===== src/rtl/ps2_pkg.sv =====
// Shared PS/2 receive constants, FSM state encoding and the odd-parity helper.
package ps2_pkg;

    localparam logic [7:0] PS2_BREAK      = 8'hF0;
    localparam logic [7:0] PS2_EXT        = 8'hE0;
    localparam int         PS2_FRAME_BITS = 11;

    typedef enum logic [1:0] {
        IDLE   = 2'd0,
        DATA   = 2'd1,
        PARITY = 2'd2,
        STOP   = 2'd3
    } ps2_state_e;

    function automatic logic odd_parity_ok(input logic [7:0] dat, input logic par);
        return ^{dat, par};
    endfunction

endpackage


===== src/rtl/ps2_sync_filter.sv =====
// 2-FF synchroniser plus FILTER_LEN-sample debounce for one slow line; level resets high.
// Latency: level/fall follow the raw line by 2 + FILTER_LEN cycles; no backpressure.
module ps2_sync_filter #(
    parameter int FILTER_LEN = 8
) (
    input  logic clk,
    input  logic rst_n,
    input  logic line_i,
    output logic level_o,
    output logic fall_o
);

    localparam int CW = (FILTER_LEN > 1) ? $clog2(FILTER_LEN + 1) : 1;

    logic          sync1_q, sync1_d;
    logic          sync2_q, sync2_d;
    logic          level_q, level_d;
    logic          fall_q,  fall_d;
    logic [CW-1:0] cnt_q,   cnt_d;

    // cnt_q counts consecutive synchronised samples that disagree with the held level.
    always_comb begin
        sync1_d = line_i;
        sync2_d = sync1_q;
        level_d = level_q;
        fall_d  = 1'b0;
        cnt_d   = '0;
        if (sync2_q != level_q) begin
            if (cnt_q == CW'(FILTER_LEN - 1)) begin
                level_d = sync2_q;
                fall_d  = ~sync2_q;
            end else begin
                cnt_d = cnt_q + 1'b1;
            end
        end
    end

    always_ff @(posedge clk or negedge rst_n) begin
        if (!rst_n) begin
            sync1_q <= 1'b1;
            sync2_q <= 1'b1;
            level_q <= 1'b1;
            fall_q  <= 1'b0;
            cnt_q   <= '0;
        end else begin
            sync1_q <= sync1_d;
            sync2_q <= sync2_d;
            level_q <= level_d;
            fall_q  <= fall_d;
            cnt_q   <= cnt_d;
        end
    end

    assign level_o = level_q;
    assign fall_o  = fall_q;

endmodule


===== src/rtl/ps2_keyboard_rx.sv =====
// PS/2 keyboard receiver: filtered frames -> make/break events with F0/E0 qualifiers; optional err_count via PS2_RX_ERR_CNT_EN.
// Latency: key_valid/frame_err 1 clk after the stop-bit strobe; no backpressure (events are single-cycle pulses).
module ps2_keyboard_rx
    import ps2_pkg::*;
#(
    parameter int FILTER_LEN  = 8,
    parameter int TIMEOUT_CYC = 100000
) (
    input  logic       clk,
    input  logic       rst_n,
    input  logic       ps2_clk,
    input  logic       ps2_data,
    output logic       key_valid,
    output logic [7:0] key_code,
    output logic       key_release,
    output logic       key_extended,
    output logic       frame_err,
    output logic       busy
`ifdef PS2_RX_ERR_CNT_EN
    ,
    output logic [7:0] err_count
`endif
);

    localparam int DATA_BITS = PS2_FRAME_BITS - 3;
    localparam int TW        = $clog2(TIMEOUT_CYC + 1);

    logic clk_lvl;
    logic clk_fall;
    logic strobe;

    ps2_sync_filter #(
        .FILTER_LEN (FILTER_LEN)
    ) u_clk_filt (
        .clk     (clk),
        .rst_n   (rst_n),
        .line_i  (ps2_clk),
        .level_o (clk_lvl),
        .fall_o  (clk_fall)
    );

    assign strobe = clk_fall & ~clk_lvl;

    ps2_state_e    state_q,    state_d;
    logic          dsync1_q,   dsync1_d;
    logic          dsync2_q,   dsync2_d;
    logic [2:0]    bit_idx_q,  bit_idx_d;
    logic [7:0]    shift_q,    shift_d;
    logic          par_q,      par_d;
    logic [TW-1:0] to_cnt_q,   to_cnt_d;
    logic          rel_flag_q, rel_flag_d;
    logic          ext_flag_q, ext_flag_d;
    logic          key_valid_q, key_valid_d;
    logic [7:0]    key_code_q,  key_code_d;
    logic          key_rel_q,   key_rel_d;
    logic          key_ext_q,   key_ext_d;
    logic          frame_err_q, frame_err_d;
    logic          timeout;
`ifdef PS2_RX_ERR_CNT_EN
    logic [7:0]    err_cnt_q,   err_cnt_d;
`endif

    assign timeout = (state_q != IDLE) && (to_cnt_q == TW'(TIMEOUT_CYC - 1));

    always_comb begin
        state_d     = state_q;
        dsync1_d    = ps2_data;
        dsync2_d    = dsync1_q;
        bit_idx_d   = bit_idx_q;
        shift_d     = shift_q;
        par_d       = par_q;
        rel_flag_d  = rel_flag_q;
        ext_flag_d  = ext_flag_q;
        key_valid_d = 1'b0;
        key_code_d  = key_code_q;
        key_rel_d   = key_rel_q;
        key_ext_d   = key_ext_q;
        frame_err_d = 1'b0;
        to_cnt_d    = '0;

        // A strobe landing in the timeout cycle is ignored.
        if (timeout) begin
            state_d     = IDLE;
            frame_err_d = 1'b1;
            rel_flag_d  = 1'b0;
            ext_flag_d  = 1'b0;
        end else if (strobe) begin
            unique case (state_q)
                IDLE: begin
                    if (!dsync2_q) begin
                        state_d   = DATA;
                        bit_idx_d = '0;
                    end else begin
                        frame_err_d = 1'b1;
                    end
                end
                DATA: begin
                    shift_d   = {dsync2_q, shift_q[7:1]};
                    bit_idx_d = bit_idx_q + 1'b1;
                    if (bit_idx_q == 3'(DATA_BITS - 1)) begin
                        state_d = PARITY;
                    end
                end
                PARITY: begin
                    par_d   = dsync2_q;
                    state_d = STOP;
                end
                STOP: begin
                    state_d = IDLE;
                    if (!(odd_parity_ok(shift_q, par_q) && dsync2_q)) begin
                        frame_err_d = 1'b1;
                        rel_flag_d  = 1'b0;
                        ext_flag_d  = 1'b0;
                    end else if (shift_q == PS2_BREAK) begin
                        rel_flag_d = 1'b1;
                    end else if (shift_q == PS2_EXT) begin
                        ext_flag_d = 1'b1;
                    end else begin
                        key_valid_d = 1'b1;
                        key_code_d  = shift_q;
                        key_rel_d   = rel_flag_q;
                        key_ext_d   = ext_flag_q;
                        rel_flag_d  = 1'b0;
                        ext_flag_d  = 1'b0;
                    end
                end
                default: state_d = IDLE;
            endcase
        end

        // The strobe cycle counts as cycle 0 of the idle window.
        if (state_d != IDLE) begin
            to_cnt_d = strobe ? TW'(1) : to_cnt_q + 1'b1;
        end
    end

`ifdef PS2_RX_ERR_CNT_EN
    always_comb begin
        err_cnt_d = err_cnt_q;
        if (frame_err_d && (err_cnt_q != 8'hFF)) begin
            err_cnt_d = err_cnt_q + 1'b1;
        end
    end
`endif

    always_ff @(posedge clk or negedge rst_n) begin
        if (!rst_n) begin
            state_q     <= IDLE;
            dsync1_q    <= 1'b1;
            dsync2_q    <= 1'b1;
            bit_idx_q   <= '0;
            shift_q     <= '0;
            par_q       <= 1'b0;
            to_cnt_q    <= '0;
            rel_flag_q  <= 1'b0;
            ext_flag_q  <= 1'b0;
            key_valid_q <= 1'b0;
            key_code_q  <= '0;
            key_rel_q   <= 1'b0;
            key_ext_q   <= 1'b0;
            frame_err_q <= 1'b0;
`ifdef PS2_RX_ERR_CNT_EN
            err_cnt_q   <= '0;
`endif
        end else begin
            state_q     <= state_d;
            dsync1_q    <= dsync1_d;
            dsync2_q    <= dsync2_d;
            bit_idx_q   <= bit_idx_d;
            shift_q     <= shift_d;
            par_q       <= par_d;
            to_cnt_q    <= to_cnt_d;
            rel_flag_q  <= rel_flag_d;
            ext_flag_q  <= ext_flag_d;
            key_valid_q <= key_valid_d;
            key_code_q  <= key_code_d;
            key_rel_q   <= key_rel_d;
            key_ext_q   <= key_ext_d;
            frame_err_q <= frame_err_d;
`ifdef PS2_RX_ERR_CNT_EN
            err_cnt_q   <= err_cnt_d;
`endif
        end
    end

    assign key_valid    = key_valid_q;
    assign key_code     = key_code_q;
    assign key_release  = key_rel_q;
    assign key_extended = key_ext_q;
    assign frame_err    = frame_err_q;
    assign busy         = (state_q != IDLE);
`ifdef PS2_RX_ERR_CNT_EN
    assign err_count    = err_cnt_q;
`endif

endmodule

===== config.mk =====
export PLATFORM = asap7
export DESIGN_NAME = ps2_keyboard_rx
export DESIGN_NICKNAME = d
export VERILOG_FILES = /design/src/rtl/ps2_pkg.sv /design/src/rtl/ps2_sync_filter.sv /design/src/rtl/ps2_keyboard_rx.sv
export SDC_FILE = /design/constraint.sdc
export NUM_CORES = 1
export LEC_CHECK = 0
export BUFFER_PORTS_ARGS = -buffer_cell BUFx4_ASAP7_75t_R
export CORE_UTILIZATION = 50
export CORNER = WC
export CTS_BUF_LIST = BUFx16f_ASAP7_75t_R
export DETAILED_ROUTE_END_ITERATION = 12
export GPL_TIMING_DRIVEN = 1
export MAX_ROUTING_LAYER = M5
export PLACE_DENSITY = 0.69
export SLEW_MARGIN = 20
export SYNTH_ARGS = -nofsm -noshare
export SYNTH_HDL_FRONTEND = slang
export SYNTH_SLANG_ARGS = --single-unit

===== constraint.sdc =====
# times in ps, capacitances in fF
create_clock -name clk -period 790 [get_ports clk]
set_input_delay 158 -clock clk [delete_from_list [all_inputs] [get_ports clk]]
set_output_delay 158 -clock clk [all_outputs]
set_load 5 [all_outputs]

==> results of run 1 <==
-- stage by stage --
| step | instance area, sq um | util |
|---|---|---|
| finish | 46.61 | 0.6092 |
| global route | 46.61 | 0.6092 |
| floorplan | 42.15 | - |
| global placement | 44.82 | 0.5857 |
| detailed placement | 44.82 | 0.5857 |
| CTS | 46.61 | 0.6092 |
-- Yosys cell counts, types with 8 or more instances --
master,number,area [sq um]
AND2x2,10,0.8748
AND3x1,17,1.487
BUFx2,9,0.6561
DFFASRHQNx1,55,20.85
INVx1,41,1.793
NAND2x1,22,1.925
OA21x2,21,2.143
OAI21x1,10,1.166
OR3x1,8,0.6998
OR4x1,19,1.939
XNOR2x2,10,1.604
-- worst max-delay path by stage --
stage	startpoint	end	slack, ps	cells after the start
finish	to_cnt_q[0]	to_cnt_q[16]	209	6
global route	state_q[0]	shift_q[4]	192	6
CTS	to_cnt_q[0]	to_cnt_q[16]	207	6
detailed placement	to_cnt_q[0]	to_cnt_q[16]	211	6
global placement	to_cnt_q[0]	to_cnt_q[16]	218	6
floorplan	to_cnt_q[0]	to_cnt_q[16]	230	7
-- placed cells by master, fill, tap and decap left out, drive strengths merged, types with 8 or more instances in the layout --
cell,Yosys,final
DFFASRHQN,55,55
TIEHI,1,55
INV,41,44
NAND2,22,22
OA21,21,21
BUF,11,21
OR4,19,19
AND3,17,17
OAI21,10,10
AND2,10,10
XNOR2,10,10
OR3,8,8
-- flip-flops by register name (all words and copies together) (netlist names) --
register / cells
rel_flag_q: 1
u_clk_filt.sync2_q: 1
par_q: 1
key_code: 8
ext_flag_q: 1
frame_err: 1
u_clk_filt.sync1_q: 1
bit_idx_q: 3
u_clk_filt.level_o: 1
key_extended: 1
state_q: 2
key_release: 1
dsync1_q: 1
shift_q: 8
u_clk_filt.cnt_q: 4
to_cnt_q: 17
u_clk_filt.fall_o: 1
key_valid: 1
dsync2_q: 1
-- per-layer routing --
layer / global-route usage / vias to the layer above / part of all wire
M7: - / - / 0
M6: - / 0 / 0
M5: 0.01656 / 0 / 0.020
M4: 0.01628 / 16 / 0.051
M3: 0.1134 / 96 / 0.47
M2: 0.1637 / 1364 / 0.45
M1: - / 955 / -
-- logic make-up after synthesis --
kind of cell | Yosys count | synth area share
AO/OA/AOI/OAI | 41 | 0.1081
flip-flops | 55 | 0.5240
other | 1 | 0.001099
XOR/XNOR | 16 | 0.06449
AND/OR/NAND/NOR | 100 | 0.2364
buffers and inverters | 52 | 0.06596
-- critical path, delay by kind of cell, from the launching register on --
kind | cells | cell delay [ps]
DFF | 1 | 117
and+or+nand+nor | 5 | 379
xor gates and xnor gates | 1 | 52
-- cell type report --
type,instances,area [sq um],share of cell area
Multi-Input combinational cell,157,16.27,0.3491
Clock buffer,5,1.604,0.03441
Sequential cell,55,20.85,0.4473
Tap cell,64,1.866,0.04004
Tie cell,55,2.406,0.05161
Clock inverter,3,0.1895,0.004066
Inverter,41,1.793,0.03847
Timing Repair Buffer,16,1.633,0.03503
-- report_power, final --
group | leakage (nW) | internal (mW) | total [mW] | switching, mW
Sequential | 102 | 0.0402 | 0.0434 | 0.00310
Clock | 37.8 | 0.0351 | 0.0579 | 0.0228
Combinational | 364 | 0.00442 | 0.00979 | 0.00500
==> results.cfg, run 1 <==
[timing]
holdWs_ps = 67.46
rsz0062_at_grt = no
drv_slew = 0
max_freq_mhz = 1721
finalSetupTns_ps = 0
hold_viol = 0
timing.final.crit_share = 0.7355
fin_ws_ps = 209.0
setup_viol = 0
maxSlewHeadroom = 0.2511
worstMarginPinSlew_ps = 239.7
fin_crit_ps = 581.0
finalClockSkew_ps = 4.608

[critical_path]
start_kind = flop
worstPathArrival_ps = 606
r2r_setup_slack_ps = 209
r2r-end = to_cnt_q[16]
worstPathCellList = OR5x1 -> OR5x1 -> OR4x1 -> OR3x1 -> XOR2x2 -> AND2x2
cp-end-kind = flop
path_class = flop to flop
r2r-start = to_cnt_q[0]
worst-r2r-cell-count = 6
slowest_stage = DFFASRHQNx1
worst-path-max-fanout = 7
worst_ep_required_time_ps = 815
cp_common_cell = OR5x1
critical_path.max_stage_delay_ps = 117

[placement]
dpl.hpwl_microns = 436.9
place_congestion = 0.5591
port-buffer-count = 16
pre_cts_ws_ps = 211.4
post-place-cells = 388

[drt]
avgRoutedWirePerCell_microns = 1.497
vias = 2431
drtAntennaViolNets = 0
m2_length_microns = 267
drcViolationCount = 0
first_iter_violations = 48
vias_per_cell = 6.139
routed-wl-m4_microns = 30
routed_wl_microns = 593
m3WireLength_microns = 281
first_pass_iters = 4

[synth]
syn-cell-area_sq_um = 39.79
yosysWarningCount = 1
ys_async_sr_fraction = 1.000
synth_cells = 265
ys_ff_latch = 55
synth-main-ff-cell = DFFASRHQNx1
syn-mean-instance-area_sq_um = 0.1501
synth-seq-area-share = 0.5240
yosysUniqueCellTypes = 24

[run]
cap_violations = 0

[cells_and_area]
drive_gt1_frac = 0.2349
syn_to_final_growth_pct = 17.15
fillers = 407
antenna_cells = 0
final_cells = 396
layout.nets = 335

[power_and_ir_drop]
total_power_mw = 0.1111
powerDensity_mw_per_mm2 = 2384
power_leakage_nw = 504.2
ir_worst_vdd_v = 0.001362

[clocking]
cts_setup_buffers = 0
holdBufCountCts = 0
post_cts_resized = 0
path_clk_slew_ps = 19
cts_max_level = 2
cts_sinks = 55
cts_tree = done
cts_root_buffer = BUFx16f
clk_path_buf_depth = 2
clk-insertion-delay-late_ps = 58
cts_buffers = 5

[floorplan]
core_sq_um = 76.52
io_pins = 17
die_x_microns = 10.92
die_area_sq_um = 119.2
num_rows = 32
die_y_microns = 10.92
start_util = 0.5200

[worst_hold_path]
min-delay-start = dsync1_q
holdPathEnd = dsync2_q
hold_class = flop to flop
hold_path_depth = 1

[global_routing]
grt_max_degree = 56
overflow = 0
grt_pass1_wl_microns = 987
grtUsageTotal = 0.08168
grt_pass1_vias = 2186

[status]
outcome = complete, no violations
No activity file was read; power rests on OpenSTA's default activity.
==> run 2: changes to the inputs <==
--- a/config.mk
+++ b/config.mk
@@ -5,6 +5,7 @@
 export SDC_FILE = /design/constraint.sdc
 export NUM_CORES = 1
 export LEC_CHECK = 0
+export ABC_AREA = 1
 export BUFFER_PORTS_ARGS = -buffer_cell BUFx4_ASAP7_75t_R
 export CORE_UTILIZATION = 50
 export CORNER = WC
==> constraint.sdc (replaced) <==
# times in ps, capacitances in fF
create_clock -name clk -period 550 [get_ports clk]
set_input_delay 110 -clock clk [delete_from_list [all_inputs] [get_ports clk]]
set_output_delay 110 -clock clk [all_outputs]
set_load 5 [all_outputs]
==> run 2 against run 1 <==
Effect of this change:
- sequential share of layout area fell by 6.8 points
- synthesized cell count rose by 31%
- count of clock-buffer cells in the layout stayed put
- maximum frequency is 17% higher
- register-to-register slack lost 150 ps
- die area is 17% higher
- worst setup slack got worse by 150 ps
==> results.cfg, run 2 <==
[clocking]
cts_root_buffer = BUFx16f
cts_tree = done
holdBufCountCts = 0
clk_path_buf_depth = 2
cts_setup_buffers = 0
cts_max_level = 2
post_cts_resized = 0
path_clk_slew_ps = 18
clk-insertion-delay-late_ps = 57
cts_sinks = 55
cts_buffers = 5

[timing]
fin_crit_ps = 495.3
worstMarginPinSlew_ps = 196.2
finalClockSkew_ps = 3.773
setup_viol = 0
drv_slew = 0
timing.final.crit_share = 0.9006
hold_viol = 0
maxSlewHeadroom = 0.3870
finalSetupTns_ps = 0
max_freq_mhz = 2019
rsz0062_at_grt = no

[synth]
synth_most_common_cell = INVx1
synth.area.top_cells = DFFASRHQNx1, NOR2x1, NAND2x1
synth-main-ff-cell = DFFASRHQNx1
syn-cell-area_sq_um = 47.90
ys_async_sr_fraction = 1.000
yosysUniqueCellTypes = 32
ys_ff_latch = 55
syn-mean-instance-area_sq_um = 0.1384
yosysTopAreaCellShare = 0.4353
synthTopCellsByCount = INVx1, DFFASRHQNx1, NOR2x1, NAND2x1, OR3x1
synth-seq-area-share = 0.4353
yosysWarningCount = 1
synth.largest_area_cell = DFFASRHQNx1
synth_cells = 346

[critical_path]
cp-end-kind = flop
worst-path-max-fanout = 21
worst_ep_required_time_ps = 574
worstPathArrival_ps = 520
path_class = flop to flop
start_kind = flop

[cells_and_area]
regMostFlops = to_cnt_q
most-common-layout-cells = INVx1, DFFASRHQNx1, TIEHIx1
drive_gt1_frac = 0.1710
antenna_cells = 0
multiInputGateArea_sq_um = 23.09
final_cells = 491
syn_to_final_growth_pct = 14.83
regArea_sq_um = 20.85
layout.nets = 424
final_common_cell = INVx1
fillers = 512
largest_register_ffs = 17

[floorplan]
io_pins = 17
die_x_microns = 11.79
start_util = 0.5214
die_y_microns = 11.79
num_rows = 35
die_area_sq_um = 138.9
core_sq_um = 91.85

[drt]
first_pass_iters = 3
routed_wl_microns = 701
vias = 2849
first_iter_violations = 72
m3WireLength_microns = 358
avgRoutedWirePerCell_microns = 1.428
drcViolationCount = 0
m2_length_microns = 289
routed-wl-m4_microns = 46
vias_per_cell = 5.802
drtAntennaViolNets = 0

[power_and_ir_drop]
power_leakage_nw = 596.3
powerDensity_mw_per_mm2 = 2933
ir_worst_vdd_v = 0.001383

[status]
outcome = complete, no violations

[worst_hold_path]
hold_class = input port to flop

[placement]
port-buffer-count = 16
dpl.hpwl_microns = 526.4
place_congestion = 0.5984
post-place-cells = 483

[global_routing]
grt_max_degree = 56
overflow = 0
grt_pass1_wl_microns = 1233
grt_pass1_vias = 2792
grtUsageTotal = 0.08687

[run]
cap_violations = 0
-- run 2: cell count changes after synthesis, sizes merged, moves of 7 or more --
| cell | delta |
|---|---|
| NAND3 | +12 |
| NOR2 | +54 |
| OA21 | -17 |
| OR3 | +12 |
| NAND2 | +16 |
| AO21 | +9 |
| OR4 | -14 |
| INV | +18 |
| AOI21 | +7 |
| OAI21 | +9 |
-- run 2: layout make-up --
class,count,area share
inverter,59,0.04772
timing repair buffer,23,0.03977
clock inverter,3,0.003446
tie,55,0.04374
sequential,55,0.3791
tap,70,0.03712
multi-input combinational,221,0.4199
clock buffer,5,0.02916
-- run 2: metal layers --
metal,part of all wire,vias to the layer above,global-route usage
M1,-,1173,-
M2,0.41,1582,0.1509
M3,0.51,85,0.1440
M4,0.066,9,0.01715
M5,0.010,0,0.01143
M6,0,0,-
M7,0,-,-
-- run 2: report_power, final --
part / leakage [nW] / switching, mW / internal, mW / total, mW
Combinational: 456 / 0.00933 / 0.00536 / 0.0151
Clock: 37.8 / 0.0337 / 0.0504 / 0.0841
Sequential: 102 / 0.00353 / 0.0584 / 0.0620
Total: 596 / 0.0465 / 0.114 / 0.161
-- run 2: kinds of logic after synthesis --
family                    after synthesis  synth area share
DFF                                    55            0.4353
and+or+nand+nor                       160            0.3312
buffers and inverters                  69           0.08158
AOI/OAI and AO/OA                      48            0.1072
xor gates and xnor gates               13           0.04384
other                                   1         0.0009132
-- run 2: path summary, 6_finish.rpt --
check                           start             endpoint  cells after the start  slack, ps
setup / recovery           shift_q[6]          key_code[0]                      8         55
hold / removal                ps2_clk   u_clk_filt.sync1_q                      1         65
setup reg to reg           shift_q[6]          key_code[0]                      8         55
hold reg to reg              dsync1_q             dsync2_q                      1         68
max in group asynchronous       rst_n   u_clk_filt.level_o                      1        362
min in group asynchronous       rst_n  u_clk_filt.cnt_q[1]                      1         98
-- run 2: worst max-delay path: stages (launching register included) --
cell and delay, ps:
DFFASRHQNx1 115, XOR2x2 77, XOR2x2 49, NAND2x1 23, NAND3x1 18, AOI21x1 45
AND2x4 75, NOR2x1 34, AOI21x1 23
-- run 2: through the flow --
| step | total power [mW] | setup slack, ps | util | area [sq um] | hold WS (ps) |
|---|---|---|---|---|---|
| floorplan | 0.07510 | 85.24 | - | 50.26 | 67.16 |
| global placement | 0.07796 | 66.79 | 0.5792 | 53.20 | 67.77 |
| detailed placement | 0.07832 | 56.66 | 0.5792 | 53.20 | 69.06 |
| CTS | 0.1626 | 55.72 | 0.5987 | 55.00 | 65.43 |
| global route | 0.1661 | 38.22 | 0.5987 | 55.00 | 62.64 |
| finish | 0.1613 | 54.65 | 0.5987 | 55.00 | 65.40 |
==> run 3: changes to the inputs <==
--- a/config.mk
+++ b/config.mk
@@ -7,13 +7,12 @@
 export LEC_CHECK = 0
 export ABC_AREA = 1
 export BUFFER_PORTS_ARGS = -buffer_cell BUFx4_ASAP7_75t_R
-export CORE_UTILIZATION = 50
+export CORE_UTILIZATION = 55
 export CORNER = WC
-export CTS_BUF_LIST = BUFx16f_ASAP7_75t_R
+export CTS_BUF_LIST = BUFx4_ASAP7_75t_R
 export DETAILED_ROUTE_END_ITERATION = 12
 export GPL_TIMING_DRIVEN = 1
-export MAX_ROUTING_LAYER = M5
-export PLACE_DENSITY = 0.69
+export PLACE_DENSITY = 0.75
 export SLEW_MARGIN = 20
 export SYNTH_ARGS = -nofsm -noshare
 export SYNTH_HDL_FRONTEND = slang
==> run 3 against run 2 <==
Effect of this change:
- maximum frequency is 1.9% lower
- combinational power hardly changed
- clock skew is 3.6 ps higher
- sequential power is 1% lower
- sequential cell count stayed put
- non-clock buffer count stayed put
- critical path type unchanged
- first-iteration DRC count is 57% lower
- clock power is 44% lower
- wire length is 0.14% lower
- die area is 7.6% lower
==> results.cfg, run 3 (same netlist as run 2, synthesis figures left out) <==
[worst_hold_path]
min-delay-start = ps2_clk
hold_class = input port to flop

[global_routing]
overflow = 0
grt_pass1_wl_microns = 1201
grt_pass1_vias = 2762
grt_max_degree = 56
grtUsageTotal = 0.07260

[run]
cap_violations = 0

[power_and_ir_drop]
comb_power_share = 0.124
sw_frac_of_total = 0.3564
power_leakage_nw = 570.8
power_frac_seq = 0.497
total_power_mw = 0.1231
powerDensity_mw_per_mm2 = 2282
switchingPower_mw = 0.04385
p_int_mw = 0.07863
clockPowerShare = 0.379
ir_worst_vdd_v = 0.001166

[floorplan]
die_y_microns = 11.33
io_pins = 17
die_x_microns = 11.33
num_rows = 34
core_sq_um = 85.26
die_area_sq_um = 128.4
start_util = 0.5617

[critical_path]
crit_start = shift_q[3]
start_kind = flop
cp-end-kind = flop
critPathTopFamily = simple AND/OR/NAND/NOR gates
slowest_stage = DFFASRHQNx1
worst_ep_required_time_ps = 611
cp_num_buf_inv = 0
worstPathArrival_ps = 566
worstPathCellList = XOR2x2 -> XOR2x2 -> NAND2x1 -> NAND3x1 -> AOI21x1 -> AND2x4 -> NOR2x1 -> AOI21x1
path_class = flop to flop
r2r-start = shift_q[3]
worst-path-max-fanout = 21
critical_path.max_stage_delay_ps = 139

[placement]
place_congestion = 0.5368
place_area_sq_um = 53.11
port-buffer-count = 16
pre_cts_ws_ps = 47.57
dpl.hpwl_microns = 532.7
post-place-cells = 481

[cells_and_area]
syn_to_final_growth_pct = 12.57
regArea_sq_um = 20.85
multiInputGateArea_sq_um = 23.09
final_area_sq_um = 53.92
antenna_cells = 0
drive_gt1_frac = 0.1710
regMostFlops = to_cnt_q
layout.nets = 424
final_cells = 489
most-common-layout-cells = INVx1, DFFASRHQNx1, TIEHIx1
fillers = 463
final_common_cell = INVx1
largest_register_ffs = 17

[drt]
vias_per_cell = 5.973
avgRoutedWirePerCell_microns = 1.431
vias = 2921
drcViolationCount = 0
routed_wl_microns = 700
first_pass_iters = 3
first_iter_violations = 31
m3WireLength_microns = 367
routed-wl-m4_microns = 52
m2_length_microns = 267
drtAntennaViolNets = 0

[clocking]
cts_sinks = 55
holdBufCountCts = 0
clk-insertion-delay-late_ps = 87
cts_tree = done
cts_root_buffer = BUFx4
post_cts_resized = 0
clk_path_buf_depth = 2
cts_max_level = 2
cts_buffers = 5
path_clk_slew_ps = 49
cts_setup_buffers = 0

[timing]
worstMarginPinSlew_ps = 213.3
drv_slew = 0
maxSlewHeadroom = 0.3333
timing.final.crit_share = 0.9177
max_freq_mhz = 1981
rsz0062_at_grt = no
finalClockSkew_ps = 7.333
fin_ws_ps = 45.24
fin_crit_ps = 504.8
finalSetupTns_ps = 0
hold_viol = 0
setup_viol = 0

[status]
outcome = complete, no violations
==> run 3: cell types whose count changed in the layout (fill, tap and decap cells not counted) <==
cell and delta:
INVx2 -1, INVx6 +2, INVx3 -1, BUFx4 +5, BUFx3 +1, BUFx5 -1
BUFx16f -5
==> run 3: power by group through the flow <==
stage	sequential [mW]	clock, mW	combinational [mW]
finish	0.0612	0.0467	0.0152
CTS	0.0612	0.0475	0.0152
floorplan	0.0624	0	0.0127
detailed placement	0.0631	0	0.0151
global placement	0.0630	0	0.0151
global route	0.0614	0.0501	0.0162
==> run 3: per-layer routing <==
layer,global-route usage,part of all wire,vias up
M1,-,-,1174
M2,0.1587,0.38,1630
M3,0.1558,0.52,107
M4,0.02152,0.074,10
M5,0.01732,0.017,0
M6,0,0,0
M7,0,0,-
==> run 3: per-stage QoR <==
stage / hold slack, ps / utilization
2_1_floorplan: 67.16 / -
3_3_place_gp: 67.56 / 0.6229
3_5_place_dp: 67.81 / 0.6229
4_1_cts: 25.46 / 0.6324
5_1_grt: 20.61 / 0.6324
6_report: 26.44 / 0.6324
==> run 3: layout make-up <==
cell class / instances / area share
sequential: 55 / 0.3867
tap: 68 / 0.03678
clock inverter: 3 / 0.005408
clock buffer: 5 / 0.009465
timing repair buffer: 23 / 0.04002
multi-input combinational: 221 / 0.4283
inverter: 59 / 0.04867
tie: 55 / 0.04462
==> run 3: final timing paths <==
kind	end	slack, ps	cells after the start
setup / recovery	key_code[1]	45	8
hold / removal	u_clk_filt.sync1_q	26	1
setup reg to reg	key_code[1]	45	8
hold reg to reg	dsync2_q	67	1
max in group asynchronous	dsync1_q	386	1
min in group asynchronous	key_code[5]	48	1
